The PDK used here is IHP SG13G2 with a modified .lib file: the timing, capacitance and power values were changed, while the .lef, .gds and wire RC files are unchanged. All results below are for the modified .lib, and differ from what the original PDK gives.

### src/rtl/univ_shreg_if.sv
// Bundles the control, data and status signals of one univ_shreg instance.
// The master drives mode/data, and the slave (the register) returns its state.
interface univ_shreg_if #(
    parameter int WIDTH = 6,
    parameter int CW    = $clog2(WIDTH + 1)
);
    logic             en;
    logic [2:0]       mode;
    logic             sin_r;
    logic             sin_l;
    logic [WIDTH-1:0] d;
    logic [WIDTH-1:0] q;
    logic             sout_r;
    logic             sout_l;
    logic [CW-1:0]    cnt;
    logic             word_done;

    modport master (
        output en, mode, sin_r, sin_l, d,
        input  q, sout_r, sout_l, cnt, word_done
    );

    modport slave (
        input  en, mode, sin_r, sin_l, d,
        output q, sout_r, sout_l, cnt, word_done
    );
endinterface

### src/rtl/univ_shreg.sv
// Universal shift register: shift/rotate/load/clear, with a shift counter
// that pulses word_done on every WIDTH-th shift or rotate.
module univ_shreg #(
    parameter int WIDTH = 6,
    parameter int CW    = $clog2(WIDTH + 1)
) (
    input logic        clk,
    input logic        rst,
    univ_shreg_if.slave bus
);
    localparam logic [CW-1:0] LAST = CW'(WIDTH - 1);

    logic [WIDTH-1:0] q_p0;
    logic [CW-1:0]    cnt_p0;
    logic             done_p0;
    logic             is_shift;
    logic             is_restart;

    always_comb begin
        is_shift   = 1'b0;
        is_restart = 1'b0;
        case (bus.mode)
            3'b001, 3'b010, 3'b100, 3'b101: is_shift   = 1'b1;
            3'b011, 3'b110:                 is_restart = 1'b1;
            default: ;
        endcase
    end

    // stage p0: register contents
    always_ff @(posedge clk or posedge rst) begin
        if (rst) begin
            q_p0 <= '0;
        end else if (bus.en) begin
            case (bus.mode)
                3'b001:  q_p0 <= {bus.sin_r, q_p0[WIDTH-1:1]};
                3'b010:  q_p0 <= {q_p0[WIDTH-2:0], bus.sin_l};
                3'b011:  q_p0 <= bus.d;
                3'b100:  q_p0 <= {q_p0[0], q_p0[WIDTH-1:1]};
                3'b101:  q_p0 <= {q_p0[WIDTH-2:0], q_p0[WIDTH-1]};
                3'b110:  q_p0 <= '0;
                default: q_p0 <= q_p0;
            endcase
        end
    end

    // stage p0: word counter; the pulse defaults low so it never stretches
    always_ff @(posedge clk or posedge rst) begin
        if (rst) begin
            cnt_p0  <= '0;
            done_p0 <= 1'b0;
        end else begin
            done_p0 <= 1'b0;
            if (bus.en && is_shift) begin
                if (cnt_p0 == LAST) begin
                    cnt_p0  <= '0;
                    done_p0 <= 1'b1;
                end else begin
                    cnt_p0 <= cnt_p0 + CW'(1);
                end
            end else if (bus.en && is_restart) begin
                cnt_p0 <= '0;
            end
        end
    end

    assign bus.q         = q_p0;
    assign bus.sout_r    = q_p0[0];
    assign bus.sout_l    = q_p0[WIDTH-1];
    assign bus.cnt       = cnt_p0;
    assign bus.word_done = done_p0;
endmodule

### src/flat_wrapper.sv
// flat-port wrapper written by rule: the top's interface ports become plain ports
module univ_shreg_flat 
#(
    parameter int WIDTH = 6,
    parameter int CW    = $clog2(WIDTH + 1)
)
  (clk, rst, bus_en, bus_mode, bus_sin_r, bus_sin_l, bus_d, bus_q, bus_sout_r, bus_sout_l, bus_cnt, bus_word_done);
  univ_shreg_if #(.WIDTH(WIDTH), .CW(CW)) bus_i ();
  input logic clk;
  input logic rst;
  input wire logic [$bits(bus_i.en)-1:0] bus_en;
  input wire logic [$bits(bus_i.mode)-1:0] bus_mode;
  input wire logic [$bits(bus_i.sin_r)-1:0] bus_sin_r;
  input wire logic [$bits(bus_i.sin_l)-1:0] bus_sin_l;
  input wire logic [$bits(bus_i.d)-1:0] bus_d;
  output wire logic [$bits(bus_i.q)-1:0] bus_q;
  output wire logic [$bits(bus_i.sout_r)-1:0] bus_sout_r;
  output wire logic [$bits(bus_i.sout_l)-1:0] bus_sout_l;
  output wire logic [$bits(bus_i.cnt)-1:0] bus_cnt;
  output wire logic [$bits(bus_i.word_done)-1:0] bus_word_done;
  assign bus_i.en = bus_en;
  assign bus_i.mode = bus_mode;
  assign bus_i.sin_r = bus_sin_r;
  assign bus_i.sin_l = bus_sin_l;
  assign bus_i.d = bus_d;
  assign bus_q = bus_i.q;
  assign bus_sout_r = bus_i.sout_r;
  assign bus_sout_l = bus_i.sout_l;
  assign bus_cnt = bus_i.cnt;
  assign bus_word_done = bus_i.word_done;
  univ_shreg #(.WIDTH(WIDTH), .CW(CW)) u_core (.clk(clk), .rst(rst), .bus(bus_i));
endmodule
### config.mk
export PLATFORM = ihp-sg13g2
export DESIGN_NAME = univ_shreg_flat
export DESIGN_NICKNAME = d
export VERILOG_FILES = /design/src/rtl/univ_shreg_if.sv /design/src/rtl/univ_shreg.sv /design/src/flat_wrapper.sv
export SDC_FILE = /design/constraint.sdc
export NUM_CORES = 1
export LEC_CHECK = 0
export ABC_AREA = 1
export BUFFER_PORTS_ARGS = -buffer_cell sg13g2_buf_4
export CORE_AREA = 20 20 83 86
export DETAILED_ROUTE_END_ITERATION = 16
export DIE_AREA = 0 0 103 106
export LIB_FILES = /design/modified/sg13g2_stdcell_typ_1p20V_25C.lib
export PLACE_DENSITY = 0.54
export SETUP_SLACK_MARGIN = 0.2
export SLEW_MARGIN = 20
export SYNTH_ARGS = -nofsm -noshare
export SYNTH_HDL_FRONTEND = slang
export SYNTH_SLANG_ARGS = --single-unit
### constraint.sdc
create_clock -name clk -period 1.1 [get_ports clk]
set_clock_uncertainty 0.1 [all_clocks]
set_input_delay 0.055 -clock clk [delete_from_list [all_inputs] [get_ports clk]]
set_output_delay 0.055 -clock clk [all_outputs]
set_load 0.05 [all_outputs]
### ihp-sg13g2_excerpts/config.mk
# Excerpt of ihp-sg13g2/config.mk
# A value set with ?= is a default, which the design's own settings replace.
export DONT_USE_CELLS += \
sg13g2_lgcp_1 \
sg13g2_sighold \
sg13g2_slgcp_1 \
sg13g2_dfrbp_2
export IO_PLACER_V ?= Metal2
export IO_PLACER_H ?= Metal3
export CORE_MARGIN ?= 17.5
export PLACE_DENSITY ?= 0.65
export MIN_ROUTING_LAYER    ?= Metal2
export MAX_ROUTING_LAYER    ?= Metal5
### ihp-sg13g2_excerpts/tech.lef
# Excerpt of ihp-sg13g2/lef/sg13g2_tech.lef
LAYER Metal1
  TYPE ROUTING ;
  DIRECTION HORIZONTAL ;
  PITCH 0.42 ;
  WIDTH 0.16 ;
END Metal1
LAYER Metal2
  TYPE ROUTING ;
  DIRECTION VERTICAL ;
  PITCH 0.48 ;
  WIDTH 0.20 ;
END Metal2
LAYER Metal3
  TYPE ROUTING ;
  DIRECTION HORIZONTAL ;
  PITCH 0.42 ;
  WIDTH 0.20 ;
END Metal3
LAYER Metal4
  TYPE ROUTING ;
  DIRECTION VERTICAL ;
  PITCH 0.48 ;
  WIDTH 0.20 ;
END Metal4
LAYER Metal5
  TYPE ROUTING ;
  DIRECTION HORIZONTAL ;
  PITCH 0.42 ;
  WIDTH 0.20 ;
END Metal5
# Excerpt of ihp-sg13g2/lef/sg13g2_stdcell.lef
SITE CoreSite
  CLASS CORE ;
  SIZE 0.48 BY 3.78 ;
END CoreSite
### ihp-sg13g2_excerpts/setRC.tcl
# Excerpt of ihp-sg13g2/setRC.tcl
# Resistance in kohm and capacitance in pF, per um of wire. Final timing uses extracted values instead.
set_layer_rc -layer Metal2 -resistance 2.53519E-03 -capacitance 1.69121E-04
set_layer_rc -layer Metal3 -resistance 1.54329E-03 -capacitance 1.82832E-04
set_layer_rc -layer Metal4 -resistance 6.31424E-04 -capacitance 1.66454E-04
set_layer_rc -layer Metal5 -resistance 6.84051E-04 -capacitance 8.57431E-05
set_wire_rc -signal -resistance 2.07259E-03 -capacitance 1.73072E-04
set_wire_rc -clock -resistance 2.48603E-03 -capacitance 1.44812E-04
### ihp-sg13g2_excerpts/modified/cells.lib
/* modified .lib: these are not the original PDK's values */
/* Excerpt of the modified library that the flow read. Cells: for some kinds of gate, the type with
   the most instances after synthesis of the first run. Some cells of the worst setup path after
   synthesis of the first run are included. Some of that path's arcs have their delay table, with
   only the index points near the path's slews and loads. Of an arc's conditions, only those that
   set its delay on the path are kept. The other tables are samples, cut to their first index
   points. Everything else is left out. */
/* /design/modified/sg13g2_stdcell_typ_1p20V_25C.lib (modified) */
library (sg13g2_stdcell_typ_1p20V_25C) {
  delay_model : table_lookup;
  capacitive_load_unit (1,pf);
  leakage_power_unit : "1pW";
  time_unit : "1ns";
  voltage_unit : "1V";
  input_threshold_pct_fall : 50;
  input_threshold_pct_rise : 50;
  nom_voltage : 1.2;
  output_threshold_pct_fall : 50;
  output_threshold_pct_rise : 50;
  slew_lower_threshold_pct_fall : 20;
  slew_lower_threshold_pct_rise : 20;
  slew_upper_threshold_pct_fall : 80;
  slew_upper_threshold_pct_rise : 80;
  power_lut_template (POWER_7x7ds1) {
    variable_1 : input_transition_time;
    variable_2 : total_output_net_capacitance;
  }
  lu_table_template (TIMING_DELAY_7x7ds1) {
    variable_1 : input_net_transition;
    variable_2 : total_output_net_capacitance;
  }
  power_lut_template (passive_POWER_7x1ds1) {
    variable_1 : input_transition_time;
  }
  cell (sg13g2_a21o_1) {
    area : 12.7008;
    cell_leakage_power : 74.3991;
    pin (X) {
      direction : "output";
      function : "((A1*A2)+B1)";
      timing () {
        related_pin : "A2";
        timing_sense : positive_unate;
        timing_type : combinational;
        when : "!B1";
        cell_rise (TIMING_DELAY_7x7ds1) {
          index_1 ("0.3294, 0.6408, 1.263");
          index_2 ("0.001, 0.0234, 0.039");
          values ( \
            "0.180558, 0.255374, 0.299783", \
            "0.234396, 0.314408, 0.359141", \
            "0.307296, 0.398744, 0.443719" \
          );
        }
      }
    }
    pin (A1) {
      direction : "input";
      capacitance : 0.00293499;
    }
    pin (A2) {
      direction : "input";
      capacitance : 0.00303193;
    }
    pin (B1) {
      direction : "input";
      capacitance : 0.00284216;
    }
  }
  cell (sg13g2_buf_1) {
    area : 7.2576;
    cell_leakage_power : 92.6663;
    pin (X) {
      direction : "output";
      function : "A";
      timing () {
        related_pin : "A";
        timing_sense : positive_unate;
        timing_type : combinational;
        cell_rise (TIMING_DELAY_7x7ds1) {
          index_1 ("0.0186, 0.0966");
          index_2 ("0.001, 0.0234");
          values ( \
            "0.0765394, 0.177585", \
            "0.12778, 0.229811" \
          );
        }
      }
    }
    pin (A) {
      direction : "input";
      capacitance : 0.00212759;
    }
  }
  cell (sg13g2_dfrbpq_1) {
    area : 48.9888;
    cell_leakage_power : 280.784;
    pin (Q) {
      direction : "output";
      function : "IQ";
      timing () {
        related_pin : "CLK";
        timing_sense : non_unate;
        timing_type : rising_edge;
        cell_rise (TIMING_DELAY_7x7ds1) {
          index_1 ("0.0186, 0.0966");
          index_2 ("0.039, 0.0648");
          values ( \
            "0.405254, 0.515215", \
            "0.463795, 0.573208" \
          );
        }
      }
    }
    pin (CLK) {
      direction : "input";
      capacitance : 0.00202187;
      internal_power () {
        rise_power (passive_POWER_7x1ds1) {
          index_1 ("0.0186, 0.0966");
          values ( \
            "0.00983165, 0.00948784" \
          );
        }
      }
    }
    pin (D) {
      direction : "input";
      capacitance : 0.00103632;
    }
    pin (RESET_B) {
      direction : "input";
      capacitance : 0.00371326;
    }
    ff (IQ,IQN) {
      clear : "RESET_B'";
      clocked_on : "CLK";
      next_state : "D";
    }
  }
  cell (sg13g2_inv_1) {
    area : 5.4432;
    cell_leakage_power : 39.692;
    pin (Y) {
      direction : "output";
      function : "!(A)";
      timing () {
        related_pin : "A";
        timing_sense : negative_unate;
        timing_type : combinational;
        cell_rise (TIMING_DELAY_7x7ds1) {
          index_1 ("0.0186, 0.0966");
          index_2 ("0.001, 0.0234, 0.039");
          values ( \
            "0.0255002, 0.105272, 0.15889", \
            "0.0493934, 0.15795, 0.213704" \
          );
        }
      }
      internal_power () {
        related_pin : "A";
        rise_power (POWER_7x7ds1) {
          index_1 ("0.0186, 0.0966, 0.174");
          index_2 ("0.001, 0.0234");
          values ( \
            "0.00126025, 0.0016206", \
            "0.00125987, 0.00142001", \
            "0.00141216, 0.00137377" \
          );
        }
      }
    }
    pin (A) {
      direction : "input";
      capacitance : 0.00232263;
    }
  }
  cell (sg13g2_nand2_1) {
    area : 7.2576;
    cell_leakage_power : 38.9979;
    pin (Y) {
      direction : "output";
      function : "!(A*B)";
      internal_power () {
        related_pin : "B";
        rise_power (POWER_7x7ds1) {
          index_1 ("0.0186, 0.0966, 0.174");
          index_2 ("0.001, 0.0234");
          values ( \
            "0.00184142, 0.0019807", \
            "0.00169741, 0.0018522", \
            "0.00180724, 0.00179398" \
          );
        }
      }
    }
    pin (A) {
      direction : "input";
      capacitance : 0.00236646;
    }
    pin (B) {
      direction : "input";
      capacitance : 0.00244206;
    }
  }
  cell (sg13g2_nand2_2) {
    area : 10.8864;
    pin (Y) {
      direction : "output";
      function : "!(A*B)";
      timing () {
        related_pin : "B";
        timing_sense : negative_unate;
        timing_type : combinational;
        cell_rise (TIMING_DELAY_7x7ds1) {
          index_1 ("0.0186, 0.0966");
          index_2 ("0.001, 0.0468");
          values ( \
            "0.0223976, 0.0821955", \
            "0.0443832, 0.121489" \
          );
        }
      }
    }
    pin (A) {
      direction : "input";
      capacitance : 0.00458513;
    }
    pin (B) {
      direction : "input";
      capacitance : 0.00468477;
    }
  }
  cell (sg13g2_nand3_1) {
    area : 9.072;
    pin (Y) {
      direction : "output";
      function : "!(A*B*C)";
      timing () {
        related_pin : "C";
        timing_sense : negative_unate;
        timing_type : combinational;
        cell_fall (TIMING_DELAY_7x7ds1) {
          index_1 ("0.0186, 0.0966");
          index_2 ("0.001, 0.0234");
          values ( \
            "0.0520075, 0.175187", \
            "0.0754325, 0.203624" \
          );
        }
      }
    }
    pin (A) {
      direction : "input";
      capacitance : 0.00236141;
    }
    pin (B) {
      direction : "input";
      capacitance : 0.00246778;
    }
    pin (C) {
      direction : "input";
      capacitance : 0.00244292;
    }
  }
  cell (sg13g2_nor2b_1) {
    area : 9.072;
    cell_leakage_power : 59.9187;
    pin (Y) {
      direction : "output";
      function : "!(A+!B_N)";
      timing () {
        related_pin : "A";
        timing_sense : negative_unate;
        timing_type : combinational;
        cell_rise (TIMING_DELAY_7x7ds1) {
          index_1 ("0.0186, 0.0966, 0.174");
          index_2 ("0.001, 0.0234, 0.039");
          values ( \
            "0.0314366, 0.149598, 0.229848", \
            "0.0518461, 0.18099, 0.261342", \
            "0.0628485, 0.210754, 0.292373" \
          );
        }
      }
    }
    pin (A) {
      direction : "input";
      capacitance : 0.00315736;
    }
    pin (B_N) {
      direction : "input";
      capacitance : 0.0024472;
    }
  }
}
# results with the modified .lib
# After elaboration in Yosys (flattened, before gate mapping)
# Cells that the tools add are included.
dict set report totals {
  reg_bits 10
  inputBits 14
}
dict set report op_classes {
  n_addsub 1
  n_eq_ne 7
  muxes 8
  reduce_logical 7
}
# cell n
set ops {}
lappend ops {{6-bit one-hot mux with 6 select lines} 1}
lappend ops {{3-bit equality test, second input constant} 4}
lappend ops {{3-bit 2-to-1 mux} 3}
lappend ops {{3-bit by 2-bit equality test with 1-bit output, second input constant} 2}
lappend ops {{6-bit nonzero test} 1}
lappend ops {{1-bit 2-to-1 mux} 4}
lappend ops {{4-bit OR reduction} 1}
lappend ops {{3-bit by 1-bit adder with 3-bit output, second input constant} 1}
lappend ops {{3-bit by 1-bit equality test with 1-bit output, second input constant} 1}
lappend ops {{1-bit logical AND} 2}
lappend ops {{2-bit AND reduction} 1}
lappend ops {{2-bit nonzero test} 1}
lappend ops {{2-bit OR reduction} 1}

# Longest topological paths before layout
# Gate-level depths: netlist of the first run.
dict set report logic_depth {
  ltp_word 6
  mapped_depth 9
}

# Worst setup path before layout of the first run
# Ideal clock, no wire load.
dict set report synth_path {
  kind {register -> register}
  start {register u_core.cnt_p0[0], in the netlist u_core.bus.cnt[0]}
  end {register u_core.cnt_p0[1], in the netlist u_core.bus.cnt[1]}
  arrival_ps 813
  required_ps 822
  path_slack_ps 9
  path_stages_with_launch 4
  cell_sequence {dfrbpq_1 > a21o_1 > nand3_1 > nand2_2}
}
dict set report synth_via {
  elab_chain_cells 3
  word_cells_on_any_way 4
  classes_between {add/sub: 1; eq/ne: 1; mux: 2}
}
# item line_no
set synth_rtl {}
lappend synth_rtl {{start: declaration} univ_shreg.sv:14} ;# logic [CW-1:0] cnt_p0;
lappend synth_rtl {{start signal: assignment} univ_shreg.sv:58} ;# cnt_p0 <= cnt_p0 + CW'(1);
lappend synth_rtl {{3-bit by 1-bit adder with 3-bit output / 3-bit equality test (equally long branches)} {univ_shreg.sv:58, univ_shreg.sv:54}}
lappend synth_rtl {{3-bit 2-to-1 mux *} univ_shreg.sv:54} ;# if (cnt_p0 == LAST) begin
lappend synth_rtl {{3-bit 2-to-1 mux *} univ_shreg.sv:53} ;# if (bus.en && is_shift) begin
# Every way passes the cells marked *; elsewhere a longest branch is shown, timed or not.
# A chain may end at the register's enable or synchronous reset.

# Worst setup path after layout of the first run
dict set report layout_path {
  start {register u_core.q_p0[0], in the netlist u_core.bus.q[0]}
  end {output port bus_sout_r}
}
# item line_no
set layout_lines {}
lappend layout_lines {{start: declaration} univ_shreg.sv:13} ;# logic [WIDTH-1:0] q_p0;
lappend layout_lines {{start signal: assignment} univ_shreg.sv:35} ;# 3'b001: q_p0 <= {bus.sin_r, q_p0[WIDTH-1:1]};
lappend layout_lines {{start signal: assignment} univ_shreg.sv:36} ;# 3'b010: q_p0 <= {q_p0[WIDTH-2:0], bus.sin_l};
lappend layout_lines {{start signal: assignment} univ_shreg.sv:37} ;# 3'b011: q_p0 <= bus.d;
lappend layout_lines {{end: declaration} flat_wrapper.sv:17} ;# output wire logic [$bits(bus_i.sout_r)-1:0] bus_sout_r;
# No word-level cell between the ends.

# Cells and area after synthesis of the first run, for the excerpt's cell types
# lib_cell n area_um2
set synth_cells_by_type {}
lappend synth_cells_by_type {nand2_1 39 283.0}
lappend synth_cells_by_type {nand2_2 23 250.4}
lappend synth_cells_by_type {dfrbpq_1 10 489.9}
lappend synth_cells_by_type {inv_1 8 43.5}
lappend synth_cells_by_type {nand3_1 5 45.4}
lappend synth_cells_by_type {nor2b_1 3 27.2}
lappend synth_cells_by_type {buf_1 2 14.5}
lappend synth_cells_by_type {a21o_1 1 12.7}
lappend synth_cells_by_type {{types not in the excerpt (9)} 13 143.3}
lappend synth_cells_by_type {{all cells} 104 1310.0}

# Cell delays on the worst setup path before layout of the first run
# Ideal clock, no wire load.
dict set report synth_launch {
  kind {register -> register}
  launch_clk_at_ns 0.0000
}
# lib_cell pins edges input_transition_ns fanout output_load_pF cell_delay_ns out_arrival_ns
set synth_arcs {}
lappend synth_arcs {dfrbpq_1 {CLK to Q} {rise to rise} 0.0000 6 0.0646 0.5007 0.5007}
lappend synth_arcs {a21o_1 {A2 to X} {rise to rise} 0.4106 1 0.0025 0.1998 0.7005}
lappend synth_arcs {nand3_1 {C to Y} {rise to fall} 0.0413 1 0.0045 0.0782 0.7788}
lappend synth_arcs {nand2_2 {B to Y} {fall to rise} 0.0612 1 0.0010 0.0345 0.8132}
dict set report synth_path_end {
  arrival_ns 0.8132
  required_ns 0.8220
  path_slack_ns 0.0088
}

# results with the modified .lib
==> metrics.cfg, run 1 <==
[power]
pwr-share-seq_pct = 48.7
internal_power_w = 0.000829
p_switching_w = 0.000423
p_sw_share_pct = 33.8
combPwrFrac_pct = 41.7
peakVddDrop_mv = 7.31
p_leak_nw = 88.8
pwr_density_cell_nw_per_um2 = 651
power_frac_clock_pct = 9.6
finalPower_w = 0.00125

[routing]
vias = 702
first_iter_violations = 26
wl_per_cell_um = 19.9
viasPerCell = 4.98
dr.pass1.iters = 4
ant_nets = 0
drc = 0
wirelength_um = 2800

[sta]
setup_tns_ps = 0
grt_setup_unrepaired = true
finalCritPeriodShare_pct = 88.4
min_period_ps = 972
timing.slew.headroom_pct = 93.3
drv_fanout = 0
setup_viol = 0
worst_pin_slew_ps = 168
holdWs_ps = -106
drv_slew = 0
final_hold_viol_count = 1
fmax_mhz = 1030

[yosys]
netlist_top_cells_count = 39 x nand2_1, 23 x nand2_2, 10 x dfrbpq_1
ys_types = 17
netlist_area_um2 = 1310
synth_area_leaders = dfrbpq_1 37%, nand2_1 22%, nand2_2 19%, nand3_1 3.5%, inv_1 3.3%
synth_area_per_cell_um2 = 12.6
seq_area_frac_synth_pct = 37.4
synth_warnings = 1
synth_nets = 118
synth_seq_cells = 10
yosysTopAreaCell = dfrbpq_1
synthFlopType = dfrbpq_1
synth_cells = 104
yosysMostFrequentCell = nand2_1
synth_top_area_share_pct = 37.4

[clock_network]
insertion_delay_ps = 250
root_buffer = buf_2
htreeDepth = 1
cts_buffer_depth = 2
numCtsBuffers = 3
cts_tree = built
cts.sinks = 10
cts.clk_slew.worst_paths_ps = 90

[finish]
seq_area_um2 = 506
stdcell_count = 141
antenna_cells = 0
fill_cells = 234
postLayoutCoreUtil_pct = 50.9
final_cell_area_um2 = 1920
multi_input_area_um2 = 719
drive_above_1_share_pct = 51.8
layout.nets = 156
syn_to_final_growth_pct = 46.7

[worst_setup_path]
crit_type = flop to primary output
arrival_ps = 820
end_kind = primary output
startpoint_type = flop
cp.required_ps = 940
critPathBufInv = 1
critPathMaxFanout = 5
cpMaxStageDelayCell = dfrbpq_2
cp_cell_sequence = buf_8
cpPeakStageDelay_ps = 380
path_delay_family = flip-flops

[global_routing]
groute.usage.overall_pct = 3.84
grt_max_degree = 9
grt_pass1_vias = 717
gr-total-overflow = 0
antenna_found_initial = 0
grt_first_pass_wirelength_um = 4520

[floorplanning]
nWellTaps = 0
die_area_um2 = 10900
core_area_um2 = 3770
ios = 26
num_rows = 16
die-width_um = 103
die_h_um = 106
initial_core_util_pct = 34.7

[flow_run]
max_cap_violations = 0

[place]
place_congestion = 0.485
portBuffers = 25
dp.cells = 128
post_dp_cell_area_um2 = 1700
dp_hpwl_um = 2250

[min_path]
holdCritPathClass = input pin to flop

[outcome]
status = complete, but fails checks
violations = negative hold slack

## power by group through the flow
stage / combinational (W) / sequential (W) / clock (W)
after floorplan: 0.000153 / 0.000728 / 0
after global placement: 0.000421 / 0.000620 / 0
after detailed placement: 0.000422 / 0.000619 / 0
after CTS: 0.000518 / 0.000613 / 0.000121
after global routing: 0.000568 / 0.000622 / 0.000138
final: 0.000522 / 0.000610 / 0.000120
## metal layers
metal | wire [µm] | track usage [%]
Metal2 | 1460 | 9.89
Metal3 | 1300 | 6.06
Metal4 | 40 | 0
Metal5 | 0 | 0
## kinds of logic (layout without fill, tap and decap cells)
logic type / after synthesis / in the layout / synth area share, %
AND/OR/NAND/NOR: 78 / 78 / 52.4
buffers and inverters: 14 / 51 / 8.59
flip-flops: 10 / 10 / 37.4
AO/OA/AOI/OAI: 2 / 2 / 1.66
## through the flow
step	worst slack, ps	hold slack (ps)
3_5_place_dp	155	181
2_1_floorplan	157	63.0
5_1_grt	50.5	-118
4_1_cts	95.9	-106
6_report	128	-106
3_3_place_gp	158	177
## placed cells by master (no fill, tap or decap)
master	count
inv_4	1
buf_1	9
buf_4	13
nand2_1	36
nor2_1	1
buf_8	13
dfrbpq_1	1
a21oi_1	1
nor3_1	3
nand4_1	1
nor2b_2	1
nand2_2	26
nor2_2	2
buf_2	4
nor2b_1	3
a21o_1	1
inv_2	2
inv_8	2
dfrbpq_2	9
nand3_1	5
inv_1	7
## worst paths after layout
path	from	endpoint	slack, ps	cells past startpoint
setup / recovery	u_core.bus.q[0]$_DFFE_PP0P_	bus_sout_r	130	1
hold / removal	bus_en	u_core.bus.word_done$_DFF_PP0_	-110	3
setup reg to reg	u_core.bus.cnt[0]$_DFFE_PP0P_	u_core.bus.word_done$_DFF_PP0_	140	3
hold reg to reg	u_core.bus.cnt[2]$_DFFE_PP0P_	u_core.bus.word_done$_DFF_PP0_	360	2
max in group asynchronous	rst	u_core.bus.q[5]$_DFFE_PP0P_	580	3
min in group asynchronous	rst	u_core.bus.q[0]$_DFFE_PP0P_	150	2
## flip-flops by register name, summed over array words and instances (netlist names)
| name | count |
|---|---|
| u_core.bus.cnt | 3 |
| u_core.bus.q | 6 |
| u_core.bus.word_done | 1 |
## final cells by class
cell class / count / area share, %
multi-input combinational: 80 / 37.4
clock buffer: 4 / 1.79
sequential: 10 / 26.3
inverter: 12 / 5.19
timing repair buffer: 35 / 29.3
## what timing repair did
action                                  4_1_cts  5_1_grt
gates resized for setup                      12        3
endpoints found under the setup margin       13       19
setup buffers                                 7        2
endpoints found under the hold margin         1        1
pin swaps                                     0        4
Note: power is estimated with default switching activity, not from simulation.
==> run 2: changes to the inputs <==
==> constraint.sdc (replaced) <==
create_clock -name clk -period 1 [get_ports clk]
set_clock_uncertainty 0.1 [all_clocks]
set_input_delay 0.05 -clock clk [delete_from_list [all_inputs] [get_ports clk]]
set_output_delay 0.05 -clock clk [all_outputs]
set_load 0.05 [all_outputs]
# results with the modified .lib
==> run 2 against run 1 <==
Against the previous run: the run still ends with negative hold slack unresolved; cell area is 5.4% higher; clock power hardly changed; sequential share of layout area is 1.3 points lower; clock-buffer cell count stayed put; die area stayed put; register-to-register slack worse by 90 ps; highest routed layer unchanged.
==> metrics.cfg, run 2 (synthesis gave the netlist of run 1 again) <==
[outcome]
status = complete, but fails checks
violations = negative hold slack

[routing]
first_iter_violations = 33
ant_nets = 0
wl_metal3_um = 1090
dr.pass1.iters = 4
wl_metal4_um = 23
wl_per_cell_um = 20.0
drc = 0
wl_metal2_um = 1780
vias = 675
wirelength_um = 2890
viasPerCell = 4.66

[clock_network]
numCtsBuffers = 3
cts.clk_slew.worst_paths_ps = 70
insertion_delay_ps = 240
root_buffer = buf_2
cts.sinks = 10
cts_tree = built
cts_buffer_depth = 2
htreeDepth = 1

[sta]
holdWs_ps = -76.8
min_period_ps = 978
setup_viol = 0
drv_slew = 0
worst_slack_ps = 22.1
drv_fanout = 0
setup_tns_ps = 0
timing.slew.headroom_pct = 93.2
final_hold_viol_count = 1
grt_setup_unrepaired = true
finalCritPeriodShare_pct = 97.8
fmax_mhz = 1020
worst_pin_slew_ps = 171

[floorplanning]
core_area_um2 = 3770
ios = 26
num_rows = 16
nWellTaps = 0
die-width_um = 103
die_area_um2 = 10900
initial_core_util_pct = 34.7
die_h_um = 106

[place]
dp_hpwl_um = 2300
portBuffers = 25
place_ws_ps = 49.4
place_congestion = 0.492

[worst_setup_path]
critPathMaxFanout = 5
path_delay_family = flip-flops
reg2reg_slack_ps = 50
r2r_end = u_core.bus.cnt[2]$_DFFE_PP0P_
end_kind = primary output
reg2reg_from = u_core.bus.cnt[1]$_DFFE_PP0P_
cp_cell_sequence = buf_8
arrival_ps = 830
cp.required_ps = 850
cpPeakStageDelay_ps = 390
cpMaxStageDelayCell = dfrbpq_2
r2r_cells = 5
critPathBufInv = 1
startpoint_type = flop
crit_type = flop to primary output

[finish]
drive_above_1_share_pct = 64.1
largest_reg_flops = 6
postLayoutCoreUtil_pct = 53.7
layout.nets = 160
antenna_cells = 0
final_common_cell = nand2_2
syn_to_final_growth_pct = 54.6
layout_common_cells = 40 x nand2_2, 22 x nand2_1, 13 x buf_1, 13 x buf_4, 13 x buf_8

[power]
pwr_density_cell_nw_per_um2 = 700
peakVddDrop_mv = 7.37
p_leak_nw = 85.1

[global_routing]
grt_pass1_vias = 718
grt_first_pass_wirelength_um = 4620
grt_max_degree = 9
gr-total-overflow = 0
antenna_found_initial = 0
groute.usage.overall_pct = 3.90

[flow_run]
max_cap_violations = 0

[min_path]
holdCritPathClass = input pin to flop
hold-path-endpoint = u_core.bus.word_done$_DFF_PP0_
hp-start = bus_en
holdPathStages = 3

[run 2: changes by cell type in the layout (fill, tap and decap cells not counted), sizes merged]
| cell | before | now |
|---|---|---|
| buf | 39 | 43 |
[run 2: report_power, final]
part / switching [W] / internal [W] / total (W)
Combinational: 0.000330 / 0.000290 / 0.000620
Clock: 0.0000648 / 0.0000553 / 0.000120
Sequential: 0.0000808 / 0.000597 / 0.000677
Total: 0.000476 / 0.000941 / 0.00142
[run 2: layout make-up]
class	instances	area (µm²)
Clock buffer	4	34.5
Fill cell	228	1750
Inverter	12	105
Multi-Input combinational cell	80	787
Sequential cell	10	506
Timing Repair Buffer	39	591
[run 2: timing repair]
action                                  CTS  global route
setup buffers                             5             8
endpoints found under the setup margin   21            22
pin swaps                                 6             4
hold endpoints to repair                  1             1
resized for setup                        23            13
[run 2: per-stage QoR]
stage / cell area (µm²) / instances / total power [W] / hold WS, ps
after global placement: 1690 / 128 / 0.00114 / 183
final: 2020 / 145 / 0.00142 / -76.8
after global routing: 2020 / 145 / 0.00149 / -103
after CTS: 1890 / 137 / 0.00137 / -82.9
after floorplan: 1330 / 104 / 0.000967 / 58.0
after detailed placement: 1690 / 128 / 0.00114 / 182
[run 2: how the worst max path moves through the flow]
stage | start | end | slack [ps] | cells past startpoint
3_5_place_dp | bus_mode[2] | u_core.bus.q[1]$_DFFE_PP0P_ | 50 | 9
5_1_grt | u_core.bus.q[0]$_DFFE_PP0P_ | bus_q[0] | -50 | 1
6_report | u_core.bus.q[0]$_DFFE_PP0P_ | bus_sout_r | 20 | 1
4_1_cts | u_core.bus.q[0]$_DFFE_PP0P_ | bus_sout_r | -3 | 1
2_1_floorplan | u_core.bus.q[0]$_DFFE_PP0P_ | u_core.bus.q[5]$_DFFE_PP0P_ | 70 | 6
3_3_place_gp | bus_mode[0] | u_core.bus.cnt[2]$_DFFE_PP0P_ | 40 | 10
[run 2: layer usage]
layer / share of wire, % / GRT usage [%]
Metal3: 38 / 5.56
Metal4: 0.80 / 0
Metal2: 61 / 10.9
Metal5: 0 / 0
==> run 3: changes to the inputs <==
==> constraint.sdc (replaced) <==
create_clock -name clk -period 1 [get_ports clk]
set_clock_uncertainty 0.1 [all_clocks]
set_input_delay 0.15 -clock clk [delete_from_list [all_inputs] [get_ports clk]]
set_output_delay 0.15 -clock clk [all_outputs]
set_load 0.05 [all_outputs]
# results with the modified .lib
==> run 3 against run 2 <==
Against the previous run: critical endpoint unchanged; clock power increased by 4%; largest cell class unchanged; via count increased by 4.4%; combinational power increased by 16%; the run ends with negative setup slack unresolved.
==> metrics.cfg, run 3 (synthesis gave the netlist of run 1 again) <==
[outcome]
status = complete, but fails checks
violations = negative setup slack

[place]
place_congestion = 0.513
portBuffers = 25
dp_hpwl_um = 2250

[sta]
worst_slack_ps = -44.0
grt_setup_unrepaired = true
setup_tns_ps = -266
fmax_mhz = 958
drv_fanout = 0
worst_pin_slew_ps = 155
setup_viol = 10
timing.slew.headroom_pct = 93.8
finalCritPeriodShare_pct = 104
min_period_ps = 1040
drv_slew = 0
final_hold_viol_count = 0

[floorplanning]
die-width_um = 103
nWellTaps = 0
core_area_um2 = 3770
num_rows = 16
die_h_um = 106
die_area_um2 = 10900
ios = 26
initial_core_util_pct = 34.7

[global_routing]
grt_pass1_vias = 778
antenna_found_initial = 0
grt_first_pass_wirelength_um = 4980
gr-total-overflow = 0
groute.usage.overall_pct = 4.18
grt_max_degree = 9

[worst_setup_path]
path_delay_family = flip-flops
startpoint_type = flop
end_kind = primary output
critPathMaxFanout = 4
arrival_ps = 790
cp_cell_sequence = buf_8
critPathBufInv = 1
cpMaxStageDelayCell = dfrbpq_2
cpPeakStageDelay_ps = 370
cp.required_ps = 750
crit_type = flop to primary output

[routing]
wl_per_cell_um = 20.8
viasPerCell = 4.90
dr.pass1.iters = 4
vias = 705
ant_nets = 0
wirelength_um = 2990
drc = 0
first_iter_violations = 15

[finish]
layout.nets = 159
final_common_cell = nand2_2
syn_to_final_growth_pct = 62.2
layout_common_cells = 39 x nand2_2, 23 x nand2_1, 19 x buf_8, 13 x buf_4, 10 x dfrbpq_2
largest_reg_flops = 6
antenna_cells = 0
drive_above_1_share_pct = 69.4

[flow_run]
max_cap_violations = 0

[clock_network]
htreeDepth = 1
numCtsBuffers = 3
cts.clk_slew.worst_paths_ps = 80
cts.sinks = 10
cts_tree = built
cts_buffer_depth = 2
root_buffer = buf_2
cts_hold_buffers = 0
insertion_delay_ps = 250

[power]
p_switching_w = 0.000503
p_leak_nw = 85.3
peakVddDrop_mv = 4.90
pwr-share-seq_pct = 44.0
pwr_density_cell_nw_per_um2 = 709
combPwrFrac_pct = 47.6
internal_power_w = 0.00100
power_frac_clock_pct = 8.3
p_sw_share_pct = 33.4
finalPower_w = 0.00151

[min_path]
holdCritPathClass = input pin to flop

-- run 3: area by class of cell --
type	instances	area, µm²
repair buffers	38	682
clock buffers	4	34.5
inverters	12	107
multi-input cells	80	793
flip-flops and latches	10	508
fillers	212	1650
-- run 3: power by group through the flow --
| stage | logic (W) | clock network (W) | registers (W) |
|---|---|---|---|
| after detailed placement | 0.000461 | 0 | 0.000685 |
| after floorplan | 0.000184 | 0 | 0.000806 |
| after CTS | 0.000677 | 0.000128 | 0.000659 |
| final | 0.000718 | 0.000125 | 0.000663 |
| after global placement | 0.000461 | 0 | 0.000683 |
| after global routing | 0.000765 | 0.000143 | 0.000670 |
-- run 3: path summary, 6_finish.rpt --
kind / start / to / slack, ps / cells after the start
hold reg to reg: u_core.bus.cnt[1]$_DFFE_PP0P_ / u_core.bus.word_done$_DFF_PP0_ / 450 / 2
min in group asynchronous: rst / u_core.bus.q[2]$_DFFE_PP0P_ / 190 / 2
setup / recovery: u_core.bus.q[0]$_DFFE_PP0P_ / bus_sout_r / -40 / 1
setup reg to reg: u_core.bus.q[5]$_DFFE_PP0P_ / u_core.bus.q[0]$_DFFE_PP0P_ / -30 / 6
max in group asynchronous: rst / u_core.bus.q[0]$_DFFE_PP0P_ / 420 / 3
hold / removal: bus_en / u_core.bus.word_done$_DFF_PP0_ / 10 / 3
-- run 3: what timing repair did --
| action | CTS | global route |
|---|---|---|
| pin swaps | 1 | 2 |
| endpoints found under the setup margin | 21 | 22 |
| hold endpoints to repair | 0 | 1 |
| setup buffers | 10 | 2 |
| resized for setup | 35 | 9 |
-- run 3: metal layers --
metal	track usage, %	wire length (µm)	up-vias	part of all wire (%)
Metal1	-	-	404	-
Metal2	11.2	1740	298	58
Metal3	6.29	1240	3	41
Metal4	0	13	0	0.43
Metal5	0	0	-	0
-- run 3: worst min-delay path, stage by stage --
cell and delay, ps:
buf_4 90, nand2_2 50, nor3_2 30
-- run 3: metrics by stage --
stage | hold WS (ps) | util, % | std cells | area [µm²] | setup WS, ps
6_report | 12.4 | 56.3 | 144 | 2120 | -44.0
5_1_grt | -8.71 | 56.3 | 144 | 2120 | -98.8
4_1_cts | 5.24 | 54.4 | 142 | 2050 | -69.5
3_5_place_dp | 279 | 45.2 | 128 | 1710 | -42.0
3_3_place_gp | 278 | 45.2 | 128 | 1710 | -24.7
2_1_floorplan | 163 | - | 104 | 1370 | 51.8
